==> src/rtl/rmw_pkg.sv <==
// Shared types for the pipelined read-modify-write unit.
//   OP_W    : width of the operation code carried on in_op
//   op_e    : operation encoding (INC, DEC, ADD immediate, LOAD immediate)
//   state_e : control FSM states (IDLE accepting, DRAIN pipeline, CLEAR sweep)
package rmw_pkg;

   localparam int unsigned OP_W = 2;

   typedef enum logic [OP_W-1:0] {
      OP_INC  = 2'b00,
      OP_DEC  = 2'b01,
      OP_ADD  = 2'b10,
      OP_LOAD = 2'b11
   } op_e;

   typedef enum logic [1:0] {
      ST_IDLE  = 2'd0,
      ST_DRAIN = 2'd1,
      ST_CLEAR = 2'd2
   } state_e;

endpackage

==> src/rtl/rmw_if.sv <==
// Request/completion bus of the read-modify-write unit.
//   in_valid/in_ready        : request handshake (accepted when both are 1)
//   in_addr, in_op, in_imm   : request payload
//   out_valid/addr/data      : completed operation report (no backpressure)
// master drives requests, slave is the unit.
interface rmw_if
   import rmw_pkg::*;
#(
   parameter int unsigned DATA_W = 8,
   parameter int unsigned ADDR_W = 4
);
   logic              in_valid;
   logic              in_ready;
   logic [ADDR_W-1:0] in_addr;
   logic [OP_W-1:0]   in_op;
   logic [DATA_W-1:0] in_imm;
   logic              out_valid;
   logic [ADDR_W-1:0] out_addr;
   logic [DATA_W-1:0] out_data;

   modport master (
      output in_valid, in_addr, in_op, in_imm,
      input  in_ready, out_valid, out_addr, out_data
   );

   modport slave (
      input  in_valid, in_addr, in_op, in_imm,
      output in_ready, out_valid, out_addr, out_data
   );
endinterface

==> src/rtl/rmw_dp_ram.sv <==
// Simple dual-port RAM: one synchronous write port, one synchronous read port.
// A read and write to the same address on one edge returns the old contents.
//   clk          : clock
//   we/waddr/wdata : write port
//   raddr/rdata  : read port, rdata registered one edge after raddr
module rmw_dp_ram #(
   parameter int unsigned DATA_W = 8,
   parameter int unsigned ADDR_W = 4
) (
   input  logic              clk,
   input  logic              we,
   input  logic [ADDR_W-1:0] waddr,
   input  logic [DATA_W-1:0] wdata,
   input  logic [ADDR_W-1:0] raddr,
   output logic [DATA_W-1:0] rdata
);
   localparam int unsigned DEPTH = 1 << ADDR_W;

   logic [DATA_W-1:0] mem [DEPTH];

   // Non-blocking update gives read-old-data on collision
   always_ff @(posedge clk) begin
      if (we) mem[waddr] <= wdata;
      rdata <= mem[raddr];
   end
endmodule

==> src/rtl/pipelined_rmw_unit.sv <==
// Four-stage read-modify-write unit over a 2**ADDR_W x DATA_W memory.
// One request per cycle; hazards resolved by forwarding from S3, S4 and the
// last committed write. A clear request drains the pipeline then zeroes the
// memory with a one-entry-per-cycle sweep.
//   clk, reset_n : clock, asynchronous active-low reset
//   clear_req    : single-cycle request to zero the memory (honoured in IDLE)
//   clear_busy   : drain or clear sweep in progress
//   bus          : request/completion interface (slave side)
module pipelined_rmw_unit
   import rmw_pkg::*;
#(
   parameter int unsigned DATA_W = 8,
   parameter int unsigned ADDR_W = 4
) (
   input  logic  clk,
   input  logic  reset_n,
   input  logic  clear_req,
   output logic  clear_busy,
   rmw_if.slave  bus
);
   state_e            state_q, state_d;
   logic              ready_q, ready_d, busy_d;
   logic [ADDR_W-1:0] clr_addr_q;

   logic              s1_valid, s2_valid, s3_valid, s4_valid, lw_valid;
   logic [ADDR_W-1:0] s1_addr, s2_addr, s3_addr, s4_addr, lw_addr;
   op_e               s1_op, s2_op;
   logic [DATA_W-1:0] s1_imm, s2_imm, s3_data, s4_data, lw_data;

   logic              accept;
   logic [DATA_W-1:0] rd_data, operand, result;
   logic              ram_we;
   logic [ADDR_W-1:0] ram_waddr;
   logic [DATA_W-1:0] ram_wdata;

   assign accept = bus.in_valid & ready_q;

   // Control FSM: state register
   always_ff @(posedge clk or negedge reset_n) begin
      if (!reset_n) begin
         state_q    <= ST_IDLE;
         ready_q    <= 1'b0;
         clear_busy <= 1'b0;
         clr_addr_q <= '0;
      end else begin
         state_q    <= state_d;
         ready_q    <= ready_d;
         clear_busy <= busy_d;
         if (state_q == ST_CLEAR) clr_addr_q <= clr_addr_q + ADDR_W'(1);
      end
   end

   // Control FSM: next state and registered-output decode
   always_comb begin
      state_d = state_q;
      case (state_q)
         ST_IDLE:  if (clear_req) state_d = ST_DRAIN;
         ST_DRAIN: if (!(s1_valid | s2_valid | s3_valid | s4_valid)) state_d = ST_CLEAR;
         ST_CLEAR: if (clr_addr_q == {ADDR_W{1'b1}}) state_d = ST_IDLE;
         default:  state_d = ST_IDLE;
      endcase
      ready_d = (state_d == ST_IDLE);
      busy_d  = (state_d != ST_IDLE);
   end

   // Operand forwarding in S2: youngest older write to the same address wins
   always_comb begin
      operand = rd_data;
      if (s3_valid && s3_addr == s2_addr)      operand = s3_data;
      else if (s4_valid && s4_addr == s2_addr) operand = s4_data;
      else if (lw_valid && lw_addr == s2_addr) operand = lw_data;

      result = operand;
      case (s2_op)
         OP_INC:  result = operand + DATA_W'(1);
         OP_DEC:  result = operand - DATA_W'(1);
         OP_ADD:  result = operand + s2_imm;
         OP_LOAD: result = s2_imm;
         default: result = operand;
      endcase
   end

   // Pipeline stages and last-committed-write register
   always_ff @(posedge clk or negedge reset_n) begin
      if (!reset_n) begin
         s1_valid <= 1'b0; s1_addr <= '0; s1_op <= OP_INC; s1_imm <= '0;
         s2_valid <= 1'b0; s2_addr <= '0; s2_op <= OP_INC; s2_imm <= '0;
         s3_valid <= 1'b0; s3_addr <= '0; s3_data <= '0;
         s4_valid <= 1'b0; s4_addr <= '0; s4_data <= '0;
         lw_valid <= 1'b0; lw_addr <= '0; lw_data <= '0;
      end else begin
         s1_valid <= accept;
         s1_addr  <= bus.in_addr;
         s1_op    <= op_e'(bus.in_op);
         s1_imm   <= bus.in_imm;
         s2_valid <= s1_valid;
         s2_addr  <= s1_addr;
         s2_op    <= s1_op;
         s2_imm   <= s1_imm;
         s3_valid <= s2_valid;
         s3_addr  <= s2_addr;
         s3_data  <= result;
         s4_valid <= s3_valid;
         s4_addr  <= s3_addr;
         s4_data  <= s3_data;
         // Covers the read that collided with this edge's write (RAM returns old data)
         lw_valid <= s4_valid & (state_q != ST_CLEAR);
         lw_addr  <= s4_addr;
         lw_data  <= s4_data;
      end
   end

   // Write port: sweep zeroes during CLEAR, otherwise S4 commits
   always_comb begin
      ram_we    = s4_valid;
      ram_waddr = s4_addr;
      ram_wdata = s4_data;
      if (state_q == ST_CLEAR) begin
         ram_we    = 1'b1;
         ram_waddr = clr_addr_q;
         ram_wdata = '0;
      end
   end

   rmw_dp_ram #(
      .DATA_W (DATA_W),
      .ADDR_W (ADDR_W)
   ) u_ram (
      .clk   (clk),
      .we    (ram_we),
      .waddr (ram_waddr),
      .wdata (ram_wdata),
      .raddr (s1_addr),
      .rdata (rd_data)
   );

   assign bus.in_ready  = ready_q;
   assign bus.out_valid = s4_valid;
   assign bus.out_addr  = s4_addr;
   assign bus.out_data  = s4_data;
endmodule

==> src/flat_wrapper.sv <==
// flat-port wrapper written by rule: the top's interface ports become plain ports
module pipelined_rmw_unit_flat import rmw_pkg::*;
#(
   parameter int unsigned DATA_W = 8,
   parameter int unsigned ADDR_W = 4
)
  (clk, reset_n, clear_req, clear_busy, bus_in_valid, bus_in_addr, bus_in_op, bus_in_imm, bus_in_ready, bus_out_valid, bus_out_addr, bus_out_data);
  rmw_if #(.DATA_W(DATA_W), .ADDR_W(ADDR_W)) bus_i ();
  input  logic clk;
  input  logic reset_n;
  input  logic clear_req;
  output logic clear_busy;
  input wire logic [$bits(bus_i.in_valid)-1:0] bus_in_valid;
  input wire logic [$bits(bus_i.in_addr)-1:0] bus_in_addr;
  input wire logic [$bits(bus_i.in_op)-1:0] bus_in_op;
  input wire logic [$bits(bus_i.in_imm)-1:0] bus_in_imm;
  output wire logic [$bits(bus_i.in_ready)-1:0] bus_in_ready;
  output wire logic [$bits(bus_i.out_valid)-1:0] bus_out_valid;
  output wire logic [$bits(bus_i.out_addr)-1:0] bus_out_addr;
  output wire logic [$bits(bus_i.out_data)-1:0] bus_out_data;
  assign bus_i.in_valid = bus_in_valid;
  assign bus_i.in_addr = bus_in_addr;
  assign bus_i.in_op = bus_in_op;
  assign bus_i.in_imm = bus_in_imm;
  assign bus_in_ready = bus_i.in_ready;
  assign bus_out_valid = bus_i.out_valid;
  assign bus_out_addr = bus_i.out_addr;
  assign bus_out_data = bus_i.out_data;
  pipelined_rmw_unit #(.DATA_W(DATA_W), .ADDR_W(ADDR_W)) u_core (.clk(clk), .reset_n(reset_n), .clear_req(clear_req), .clear_busy(clear_busy), .bus(bus_i));
endmodule
==> config.mk <==
export PLATFORM = asap7
export DESIGN_NAME = pipelined_rmw_unit_flat
export DESIGN_NICKNAME = d
export VERILOG_FILES = /design/src/rtl/rmw_pkg.sv /design/src/rtl/rmw_if.sv /design/src/rtl/rmw_dp_ram.sv /design/src/rtl/pipelined_rmw_unit.sv /design/src/flat_wrapper.sv
export SDC_FILE = /design/constraint.sdc
export NUM_CORES = 1
export LEC_CHECK = 0
export BUFFER_PORTS_ARGS = -buffer_cell BUFx2_ASAP7_75t_R
export CAP_MARGIN = 20
export CORE_AREA = 1 1 18.4 18.6
export CORNER = BC
export DETAILED_ROUTE_END_ITERATION = 6
export DIE_AREA = 0 0 19.4 19.6
export GPL_ROUTABILITY_DRIVEN = 0
export PLACE_DENSITY_LB_ADDON = 0.25
export SETUP_SLACK_MARGIN = 2.0
export SLEW_MARGIN = 20
export SYNTH_ARGS = -nofsm -noshare
export SYNTH_HDL_FRONTEND = slang
export SYNTH_HIERARCHICAL = 1
export SYNTH_MINIMUM_KEEP_SIZE = 0
export SYNTH_SLANG_ARGS = --single-unit
==> constraint.sdc <==
# times in ps, capacitances in fF
create_clock -name clk -period 1030 [get_ports clk]
set_input_delay 103 -clock clk [delete_from_list [all_inputs] [get_ports clk]]
set_output_delay 103 -clock clk [all_outputs]
set_load 10 [all_outputs]
==> impl_metrics.tcl, run 1 <==
set metrics [dict create \
    clockBufferDepth 3 \
    routedWlPerCell_um 2.143 \
    numCtsBuffers 26 \
    die_area_um2 380.2 \
    maxSlewViolCount 0 \
    rows 64 \
    drc 0 \
    synth_area_per_cell_um2 0.1419 \
    rsz0062_at_grt "false" \
    max_clock_freq_mhz 2639 \
    drive_gt1_frac 0.3263 \
    ys_types 46 \
    yosysWarnings 34 \
    diodes 0 \
    wl_m4_um 188 \
    critPathMaxFanout 16 \
    grt_overflow 0 \
    cts.repair.resized 0 \
    ir_worst_vdd_mv 2.103 \
    drtIter0Drc 234 \
    crit_type "reg2reg" \
    final_net_count 1139 \
    cp.required_ps 1098 \
    htreeDepth 1 \
    final_hold_viol_count 0 \
    wl_m3_mm 1.348 \
    ys_seq_area_frac 0.4611 \
    hpwl_mm 1.776 \
    hold_path_class "in2reg" \
    skew_ps 7.255 \
    syn_to_final_growth_pct 5.313 \
    critical_path.slowest_cell "AO221x1" \
    tritoncts "done" \
    ys_ff_latch 213 \
    combPwrFrac 0.364 \
    vias 9014 \
    portBuffers 32 \
    fin_setup_tns_ps 0 \
    core_um2 299.5 \
    setup_viol 0 \
    postCtsSetupBuffers 0 \
    worst_pin_slew_ps 161.5 \
    grt_max_degree 63 \
    antenna_left 0 \
    syn_inst 1052 \
    cp-start-kind "register" \
    crit_family "compound AO/OA/AOI/OAI gates" \
    fin_crit_sh 0.3679 \
    path_cells "XOR2x2, AO21x1, AO221x1, OR3x1, AO21x1, AO22x1, INVx1, FAx1, OA31x2, OA33x2, MAJx2, AO21x1, AO21x1, AO21x1" \
    clkPwrFrac 0.207 \
    io_pins 33 \
    seq_power_share 0.430 \
    gr-usage-all-layers 0.08521 \
    maxCapViolCount 0 \
    path_buf_inv 1 \
    p_int_mw 0.9567 \
    clkSinkCount 213 \
    cts_root_buffer "BUFx4" \
    wl_m2_mm 1.112 \
    start_util 0.4984 \
    powerDensity_mw_per_mm2 9030 \
    synth_area_um2 149.3 \
    utilization 0.5249 \
    finalCriticalPeriod_ps 379.0 \
    drt_pass1_iterations 5 \
    drt-total-wl_mm 2.717 \
    path_clk_slew_ps 13 \
    fp.dieW_um 19.40 \
    cts_hold_buf 0 \
    via_per_inst 7.109 \
    die_height_um 19.60 \
    cp-end-kind "register" \
    relSlewSlack 0.4954 \
    cpMostUsedCell "AO21x1" \
    grt_pass1_vias 7963 \
    outcome "finished clean" \
    arrival_ps 447 \
    power_leakage_nw 85.76 \
    slowest_delay_ps 57 \
    swShare 0.3261 \
    p_switching_mw 0.4630 \
    grt_pass1_wl_mm 4.202 \
    clock_latency_ps 74 \
]
[metal layers]
layer,GRT usage,vias up,share of wire
M5,0.01670,0,0.025
M1,-,3528,-
M7,0,-,0
M2,0.2015,5009,0.41
M4,0.01714,64,0.069
M3,0.1779,413,0.50
M6,0,0,0
[Yosys cell counts (all sizes together)]
| library cell | instances | area [um^2] |
|---|---|---|
| NAND2 | 198 | 17.44 |
| AOI221 | 1 | 0.2041 |
| XOR2 | 8 | 1.283 |
| AOI22 | 4 | 0.5832 |
| DFFASRHQN | 77 | 29.19 |
| AO221 | 4 | 0.5832 |
| OR4 | 10 | 1.021 |
| AO21 | 32 | 2.799 |
| OA211 | 68 | 7.932 |
| AOI21 | 1 | 0.1166 |
| NOR3 | 2 | 0.3208 |
| AND5 | 4 | 0.8165 |
| OA31 | 5 | 1.094 |
| FA | 1 | 0.2041 |
| AOI211 | 3 | 0.5249 |
| AO32 | 2 | 0.2333 |
| AO31 | 4 | 0.9331 |
| AND3 | 4 | 0.3499 |
| AND4 | 1 | 0.1021 |
| TIEHI | 1 | 0.04374 |
| NAND3 | 1 | 0.1604 |
| DFFHQN | 136 | 39.66 |
| OR3 | 22 | 1.925 |
| INV | 152 | 6.721 |
| OR5 | 6 | 0.6998 |
| OA33 | 17 | 2.479 |
| XNOR2 | 8 | 1.283 |
| MAJ | 1 | 0.1312 |
| AND2 | 29 | 3.003 |
| OR2 | 8 | 0.6998 |
| AO22 | 3 | 0.3937 |
| OAI21 | 9 | 1.050 |
| NOR2 | 26 | 2.333 |
| BUF | 72 | 9.448 |
| OA21 | 131 | 13.37 |
| OA222 | 1 | 0.1750 |
[cell families (layout without fill, tap and decap cells)]
kind of cell               Yosys count  count (layout)  share of synthesized area
xor gates and xnor gates            16              16                    0.01719
and+or+nand+nor                    311             311                     0.1934
other                                1              77                  0.0002930
DFF                                213             213                     0.4611
AOI/OAI and AO/OA                  285             285                     0.2175
buffers and inverters              224             236                     0.1083
adders and majority gates            2               2                   0.002246
[layout make-up]
| type | count | area (um^2) |
|---|---|---|
| clock buffer | 46 | 7.232 |
| clock inverter | 2 | 0.1458 |
| fill | 1501 | 142.3 |
| inverter | 152 | 6.751 |
| multi-input combinational | 614 | 64.24 |
| sequential | 213 | 68.85 |
| tap | 128 | 3.732 |
| tie | 77 | 3.368 |
| timing repair buffer | 36 | 2.916 |
[registers in the layout (all words and copies together) (netlist names), 2 cells and up]
register	flops
u_core/u_ram/mem	128
u_core/bus.out_data	8
u_core/lw_data	8
u_core/s1_imm	8
u_core/s2_imm	8
u_core/s3_data	8
u_core/u_ram/rdata	8
u_core/bus.out_addr	4
u_core/clr_addr_q	4
u_core/lw_addr	4
u_core/s1_addr	4
u_core/s2_addr	4
u_core/s3_addr	4
u_core/s1_op	2
u_core/s2_op	2
u_core/state_q	2
[power by group through the flow]
stage | sequential [mW] | clock [mW] | combinational [mW]
after floorplan | 0.609 | 0 | 0.486
after global placement | 0.619 | 0 | 0.510
after detailed placement | 0.618 | 0 | 0.514
after CTS | 0.610 | 0.296 | 0.517
after global routing | 0.617 | 0.305 | 0.540
final | 0.610 | 0.293 | 0.517
[cells in the final DEF, fill, tap and decap left out, types with 22 or more instances in the layout]
cell type and n:
BUFx8 23, BUFx2 39, OA21x2 131, NOR2x1 25
NAND2x1 196, DFFHQNx1 136, DFFASRHQNx1 77, INVx1 149
OA211x2 68, OR3x1 22, AO21x1 32, TIEHIx1 77
[final timing paths]
check | startpoint | to | slack [ps] | cells after the start
max | u_core/s2_addr[3] | u_core/s3_data[6] | 651 | 14
min | bus_in_imm[1] | u_core/s1_imm[1] | 27 | 1
max reg2reg | u_core/s2_addr[3] | u_core/s3_data[6] | 651 | 14
min reg2reg | u_core/s1_imm[3] | u_core/s2_imm[3] | 29 | 1
max in group asynchronous | reset_n | u_core/lw_addr[2] | 900 | 2
min in group asynchronous | reset_n | u_core/s2_imm[7] | 33 | 1
[through the flow]
stage / power (mW) / std cells / cell area [um^2] / setup slack, ps / hold slack, ps
3_5_place_dp: 1.133 / 1220 / 149.9 / 654.6 / 31.28
4_1_cts: 1.423 / 1268 / 157.2 / 651.8 / 23.41
2_1_floorplan: 1.094 / 1128 / 152.6 / 693.0 / 30.83
3_3_place_gp: 1.129 / 1219 / 149.5 / 657.7 / 31.06
6_report: 1.420 / 1268 / 157.2 / 651.0 / 27.13
5_1_grt: 1.462 / 1268 / 157.2 / 641.5 / 21.28
Note: power is estimated with default switching activity, not from simulation.
==> inputs of run 2 (changes only) <==
ABC_AREA = 1   (was not set)
CORE_AREA = 1 1 18.8 19   (was 1 1 18.4 18.6)
DIE_AREA = 0 0 19.8 20   (was 0 0 19.4 19.6)
clock period = 390 ps   (was 1030 ps; I/O delays follow)
==> run 2 against run 1 <==
- final cell count is 12% higher
- sequential power grew to 2.6 times the previous value
- maximum frequency is 14% higher
- global-route usage is 0.47 points higher
- flip-flop and latch count stayed put
==> impl_metrics.tcl, run 2 <==
set metrics [dict create \
    outcome "finished clean" \
    drtIter0Drc 178 \
    grt_pass1_vias 8571 \
    drt-total-wl_mm 2.929 \
    final_common_cell "NAND2x1" \
    synthArstFlopShare 0.3615 \
    dp_cells 1312 \
    combPwrFrac 0.360 \
    fin_crit_sh 0.8510 \
    htreeDepth 1 \
    clkPwrFrac 0.212 \
    synth_area_leaders "DFFHQNx1 25%, DFFASRHQNx1 19%, NAND2x1 11%, AOI21x1 8.4%, OA21x2 7.8%" \
    cts.repair.resized 0 \
    grt_max_degree 66 \
    drive_gt1_frac 0.2744 \
    reg2reg_from "u_core/s2_addr[1]" \
    synth.most_common_cell "NAND2x1" \
    cp-start-kind "register" \
    path_clk_slew_ps 13 \
    hold_path_class "in2async" \
    io_pins 33 \
    skew_ps 7.316 \
    ys_types 41 \
    synth_ff_type "DFFHQNx1" \
    finalCriticalPeriod_ps 331.9 \
    cp.required_ps 446 \
    wl_m3_mm 1.394 \
    critPathMaxFanout 16 \
    p_int_mw 2.428 \
    yosysWarnings 34 \
    maxSlewViolCount 0 \
    ys_ff_latch 213 \
    p_switching_mw 1.291 \
    final_cell_mix "201 x NAND2x1, 136 x DFFHQNx1, 119 x OA21x2, 118 x INVx1, 113 x AOI21x1" \
    maxCapViolCount 0 \
    synth_common_cells "201 x NAND2x1, 136 x DFFHQNx1, 120 x INVx1" \
    rows 66 \
    setup_viol 0 \
    critPathLaunch "u_core/s2_addr[1]" \
    core_um2 316.6 \
    synth_area_per_cell_um2 0.1396 \
    numCtsBuffers 26 \
    gr-usage-all-layers 0.08994 \
    seq_power_share 0.428 \
    routedWlPerCell_um 2.060 \
    yosysTopAreaCell "DFFHQNx1" \
    tritoncts "done" \
    via_per_inst 6.805 \
    power.total_mw 3.719 \
    synth_area_um2 156.5 \
    ir_worst_vdd_mv 4.913 \
    powerDensity_mw_per_mm2 21500 \
    dp_slack_ps 66.54 \
    drt_pass1_iterations 4 \
    top_register "u_core/u_ram/mem" \
    drc 0 \
    clkSinkCount 213 \
    largest_reg_flops 128 \
    diodes 0 \
    ff2ff_setup_slack_ps 58 \
    r2r_end "u_core/s3_data[6]" \
    ys_seq_area_frac 0.4398 \
    fin_area_um2 173.0 \
    whs_ps 3.390 \
    die_height_um 20 \
    worst_pin_slew_ps 252.4 \
    place_area_um2 160.7 \
    fp.dieW_um 19.80 \
    cp-end-kind "register" \
    syn_inst 1121 \
    hpwl_mm 1.937 \
    fin_setup_tns_ps 0 \
    crit_type "reg2reg" \
    arrival_ps 388 \
    wl_m4_um 226 \
    cts_root_buffer "BUFx4" \
    clockBufferDepth 3 \
    rsz0062_at_grt "false" \
    utilization 0.5465 \
    final_hold_viol_count 0 \
    wl_m2_mm 1.240 \
    layout_setup_ws_ps 58.12 \
    yosysTopAreaCellShare 0.2534 \
    reg2reg_depth 16 \
    setup.worst_path.end "u_core/s3_data[6]" \
    start_util 0.4944 \
    syn_to_final_growth_pct 10.53 \
    portBuffers 32 \
    power_leakage_nw 93.03 \
    antenna_left 0 \
    grt_overflow 0 \
    final_net_count 1289 \
    swShare 0.3471 \
    vias 9676 \
    postCtsSetupBuffers 0 \
    grt_pass1_wl_mm 4.597 \
    die_area_um2 396.0 \
    fin_cells 1422 \
    relSlewSlack 0.2112 \
    clock_latency_ps 76 \
    max_clock_freq_mhz 3013 \
]
## run 2: cell types whose count changed after synthesis, sizes merged, moves of 22 or more
cell / change
AOI21: +112
OA211: -66
OAI21: +54
NOR2: +46
INV: -25
NAND2: +24
OR3: -22
## run 2: metal layers
layer / global-route usage / share of wire / vias up
M7: 0 / 0 / -
M6: 0 / 0 / 0
M5: 0.01424 / 0.023 / 0
M4: 0.01761 / 0.077 / 66
M3: 0.1744 / 0.48 / 408
M2: 0.2335 / 0.42 / 5407
M1: - / - / 3795
## run 2: power groups by stage
stage	clock (mW)	sequential, mW	combinational (mW)
2_1_floorplan	0	1.59	1.21
3_3_place_gp	0	1.61	1.31
3_5_place_dp	0	1.61	1.32
4_1_cts	0.793	1.59	1.34
5_1_grt	0.821	1.61	1.40
6_report	0.789	1.59	1.34
## run 2: worst min-delay path by stage
stage / endpoint / cells past startpoint
finish: u_core/s1_imm[5] / 2
global route: u_core/s1_imm[2] / 5
CTS: u_core/s1_imm[5] / 1
detailed placement: u_core/s2_imm[4] / 1
global placement: u_core/s2_imm[2] / 1
floorplan: u_core/bus.in_ready / 0
## run 2: timing repair
| item | CTS | global route |
|---|---|---|
| hold buffers | 61 | 1 |
| hold endpoints to repair | 18 | 3 |
| endpoints found under the setup margin | 0 | 0 |
## run 2: cell type report
| class | instances | area, um^2 |
|---|---|---|
| clock inverter | 2 | 0.4520 |
| sequential | 213 | 68.85 |
| tie | 77 | 3.368 |
| multi-input combinational | 722 | 75.70 |
| clock buffer | 46 | 7.290 |
| inverter | 127 | 5.745 |
| tap | 132 | 3.849 |
| timing repair buffer | 103 | 7.757 |
| fill | 1607 | 143.6 |
## run 2: worst max-delay path, stage by stage (launching register included)
cell and delay [ps]:
DFFASRHQNx1 62, XOR2x1 29, NOR2x2 14, NAND2x2 9, NOR2x2 29, AOI21x1 14, AOI21x1 15, OAI21x1 11
INVx1 15, FAx1 22, AOI21x1 23, NAND2x2 10, NOR2x1 14, NOR2x1 10, NOR2x1 9, OAI21x1 8
NAND2x1 10
## run 2: kinds of logic (layout without fill, tap and decap cells)
kind of cell	count (synthesis)	after routing	share of synthesized area
AO/OA/AOI/OAI	350	350	0.2412
XOR/XNOR	24	24	0.02515
adder cells (fa/ha/maj)	1	1	0.001304
buffers and inverters	185	278	0.07629
flip-flops	213	213	0.4398
other	1	77	0.0002794
AND/OR/NAND/NOR	347	347	0.2159
==> inputs of run 3 (changes only) <==
BUFFER_PORTS_ARGS = not set   (was -buffer_cell BUFx2_ASAP7_75t_R)
CORE_AREA = 1 1 18 18.2   (was 1 1 18.8 19)
DIE_AREA = 0 0 19 19.2   (was 0 0 19.8 20)
DONT_BUFFER_PORTS = 1   (was not set)
SYNTH_HIERARCHICAL = not set   (was 1)
SYNTH_MINIMUM_KEEP_SIZE = not set   (was 0)
clock period = 327 ps   (was 390 ps; I/O delays follow)
==> run 3 against run 2 <==
- sequential power up 19%
- highest routed layer unchanged
- synthesized cell count down 7.3%
- critical path type unchanged
- combinational power up 8%
- critical path depth down 2
==> impl_metrics.tcl, run 3 <==
set metrics [dict create \
    yosysWarnings 1 \
    combPwrFrac 0.350 \
    synthArstFlopShare 0.3615 \
    numCtsBuffers 25 \
    synth_area_per_cell_um2 0.1369 \
    yosysTopAreaCell "DFFHQNx1" \
    skew_ps 8.132 \
    maxSlewViolCount 0 \
    portBuffers 0 \
    slowest_delay_ps 62 \
    tritoncts "done" \
    fin_cells 1328 \
    via_per_inst 6.863 \
    synth_ff_type "DFFHQNx1" \
    ir_worst_vdd_mv 5.471 \
    fp.dieW_um 19 \
    finalCriticalPeriod_ps 308.9 \
    crit_type "reg2reg" \
    grt_pass1_wl_mm 4.186 \
    grt_max_degree 78 \
    yosysTopAreaCellShare 0.2788 \
    power_leakage_nw 82.68 \
    cts_root_buffer "BUFx4" \
    drc 0 \
    path_cells "XNOR2x2, NAND3x2, NOR2x1, OAI21x1, OAI21x1, AOI21x1, FAx1, AOI21x1, NAND2x2, NOR2x2, INVx2, AOI21x1, OAI21x1, NAND2x2" \
    setup_viol 0 \
    final_common_cell "AO21x1" \
    syn_to_final_growth_pct 11.57 \
    seq_power_share 0.456 \
    drt_pass1_iterations 4 \
    final_hold_viol_count 0 \
    synth_common_cells "199 x AO21x1, 136 x DFFHQNx1, 122 x INVx1" \
    largest_reg_flops 128 \
    ys_ff_latch 213 \
    ys_types 37 \
    swShare 0.3328 \
    worst_pin_slew_ps 161.6 \
    nFillCells 1488 \
    die_area_um2 364.8 \
    final_cell_mix "199 x AO21x1, 136 x DFFHQNx1, 121 x INVx1, 118 x NOR2x1, 107 x NAND2x1" \
    rows 63 \
    clock_latency_ps 76 \
    path_clk_slew_ps 13 \
    diodes 0 \
    drive_gt1_frac 0.2263 \
    core_um2 288.4 \
    htreeDepth 1 \
    synth_area_um2 142.2 \
    start_util 0.4932 \
    p_switching_mw 1.379 \
    gr-usage-all-layers 0.08904 \
    routedWlPerCell_um 1.994 \
    cp.required_ps 385 \
    p_int_mw 2.764 \
    synth.most_common_cell "AO21x1" \
    hpwl_mm 1.692 \
    drtIter0Drc 287 \
    grt_pass1_vias 8174 \
    clockBufferDepth 3 \
    cp-start-kind "register" \
    syn_inst 1039 \
    critPathMaxFanout 6 \
    rsz0062_at_grt "false" \
    outcome "finished clean" \
    hold_path_class "in2reg" \
    relSlewSlack 0.4950 \
    final_net_count 1203 \
    clkPwrFrac 0.194 \
    postCtsSetupBuffers 0 \
    synth_area_leaders "DFFHQNx1 28%, DFFASRHQNx1 21%, AO21x1 12%, NOR2x1 7.3%, NAND2x1 6.6%" \
    vias 9114 \
    maxCapViolCount 0 \
    max_clock_freq_mhz 3237 \
    clkSinkCount 213 \
    fin_crit_sh 0.9448 \
    whs_ps 2.964 \
    die_height_um 19.20 \
    dp_cells 1201 \
    cp-end-kind "register" \
    multi_input_area_um2 63.44 \
    seq_area_um2 68.85 \
    grt_overflow 0 \
    antenna_left 0 \
    io_pins 33 \
    ys_seq_area_frac 0.4840 \
    fin_setup_tns_ps 0 \
    critical_path.slowest_cell "DFFASRHQNx1" \
    powerDensity_mw_per_mm2 26100 \
    drt-total-wl_mm 2.648 \
    arrival_ps 367 \
    top_register "u_core.u_ram.mem" \
]
## run 3: cell types whose count changed in the layout (fill, tap and decap cells not counted), moves of 10 or more
cell,delta
OAI21x1,-39
BUFx2,-13
AOI21x1,-96
NAND2x2,-15
NAND2x1,-94
NOR2x1,+52
AO221x1,+10
OA21x2,-41
AO21x1,+150
## run 3: area by class of cell
type,count,area share
clock buffers,42,0.03739
clock inverters,3,0.001654
inverters,126,0.03565
tie cells,77,0.02122
flip-flops and latches,213,0.4338
repair buffers,96,0.04740
multi-input cells,645,0.3997
well taps,126,0.02315
## run 3: per-layer routing
layer / wire length, um / share of wire / track usage
M2: 1069 / 0.40 / 0.2178
M3: 1313 / 0.50 / 0.1848
M4: 212 / 0.080 / 0.01495
M5: 53 / 0.020 / 0.01614
M6: 0 / 0 / 0
M7: 0 / 0 / 0
## run 3: metrics by stage
stage	setup WS, ps	power, mW	cell area [um^2]	util
after floorplan	36.41	3.194	145.6	-
after global placement	24.48	3.325	146.3	0.5073
after detailed placement	19.67	3.331	146.3	0.5073
after CTS	17.96	4.155	158.6	0.5500
after global routing	6.495	4.275	158.7	0.5502
final	18.05	4.143	158.7	0.5502
## run 3: critical path, delay by kind of cell (launching register included)
family,cells,cell delay (ps)
xor+xnor,1,35
fa+ha+maj,1,23
simple gates,5,74
buf+inv,1,6
flops,1,62
compound gates,6,91
## run 3: kinds of logic after synthesis
kind of cell               after synthesis  share of synthesized area
other                                    1                  0.0003075
and+or+nand+nor                        278                     0.1819
xor gates and xnor gates                23                    0.02645
buffers and inverters                  180                    0.06970
DFF                                    213                     0.4840
adders and majority gates                1                   0.001435
AOI/OAI and AO/OA                      343                     0.2362
## run 3: worst paths after layout
kind | from | endpoint | slack (ps) | depth (start not counted)
min | bus_in_valid | u_core.s1_valid | 3 | 5
max reg2reg | u_core.s2_addr[1] | u_core.s3_data[6] | 18 | 14
min in group asynchronous | reset_n | u_core.s2_imm[6] | 5 | 4
max in group asynchronous | reset_n | u_core.s2_addr[1] | 292 | 4
max | u_core.s2_addr[1] | u_core.s3_data[6] | 18 | 14
min reg2reg | u_core.s1_op[0] | u_core.s2_op[0] | 29 | 1
## run 3: repair_timing
action                                 CTS  global route
hold buffers                            81             1
endpoints found under the hold margin   95             1
setup endpoints to repair                0             0
## run 3: power by group through the flow
stage          logic (mW)  clock network [mW]  registers, mW
2_1_floorplan        1.31                   0           1.89
3_3_place_gp         1.41                   0           1.92
5_1_grt              1.52               0.840           1.91
6_report             1.45               0.802           1.89
3_5_place_dp         1.41                   0           1.92
4_1_cts              1.46               0.808           1.89
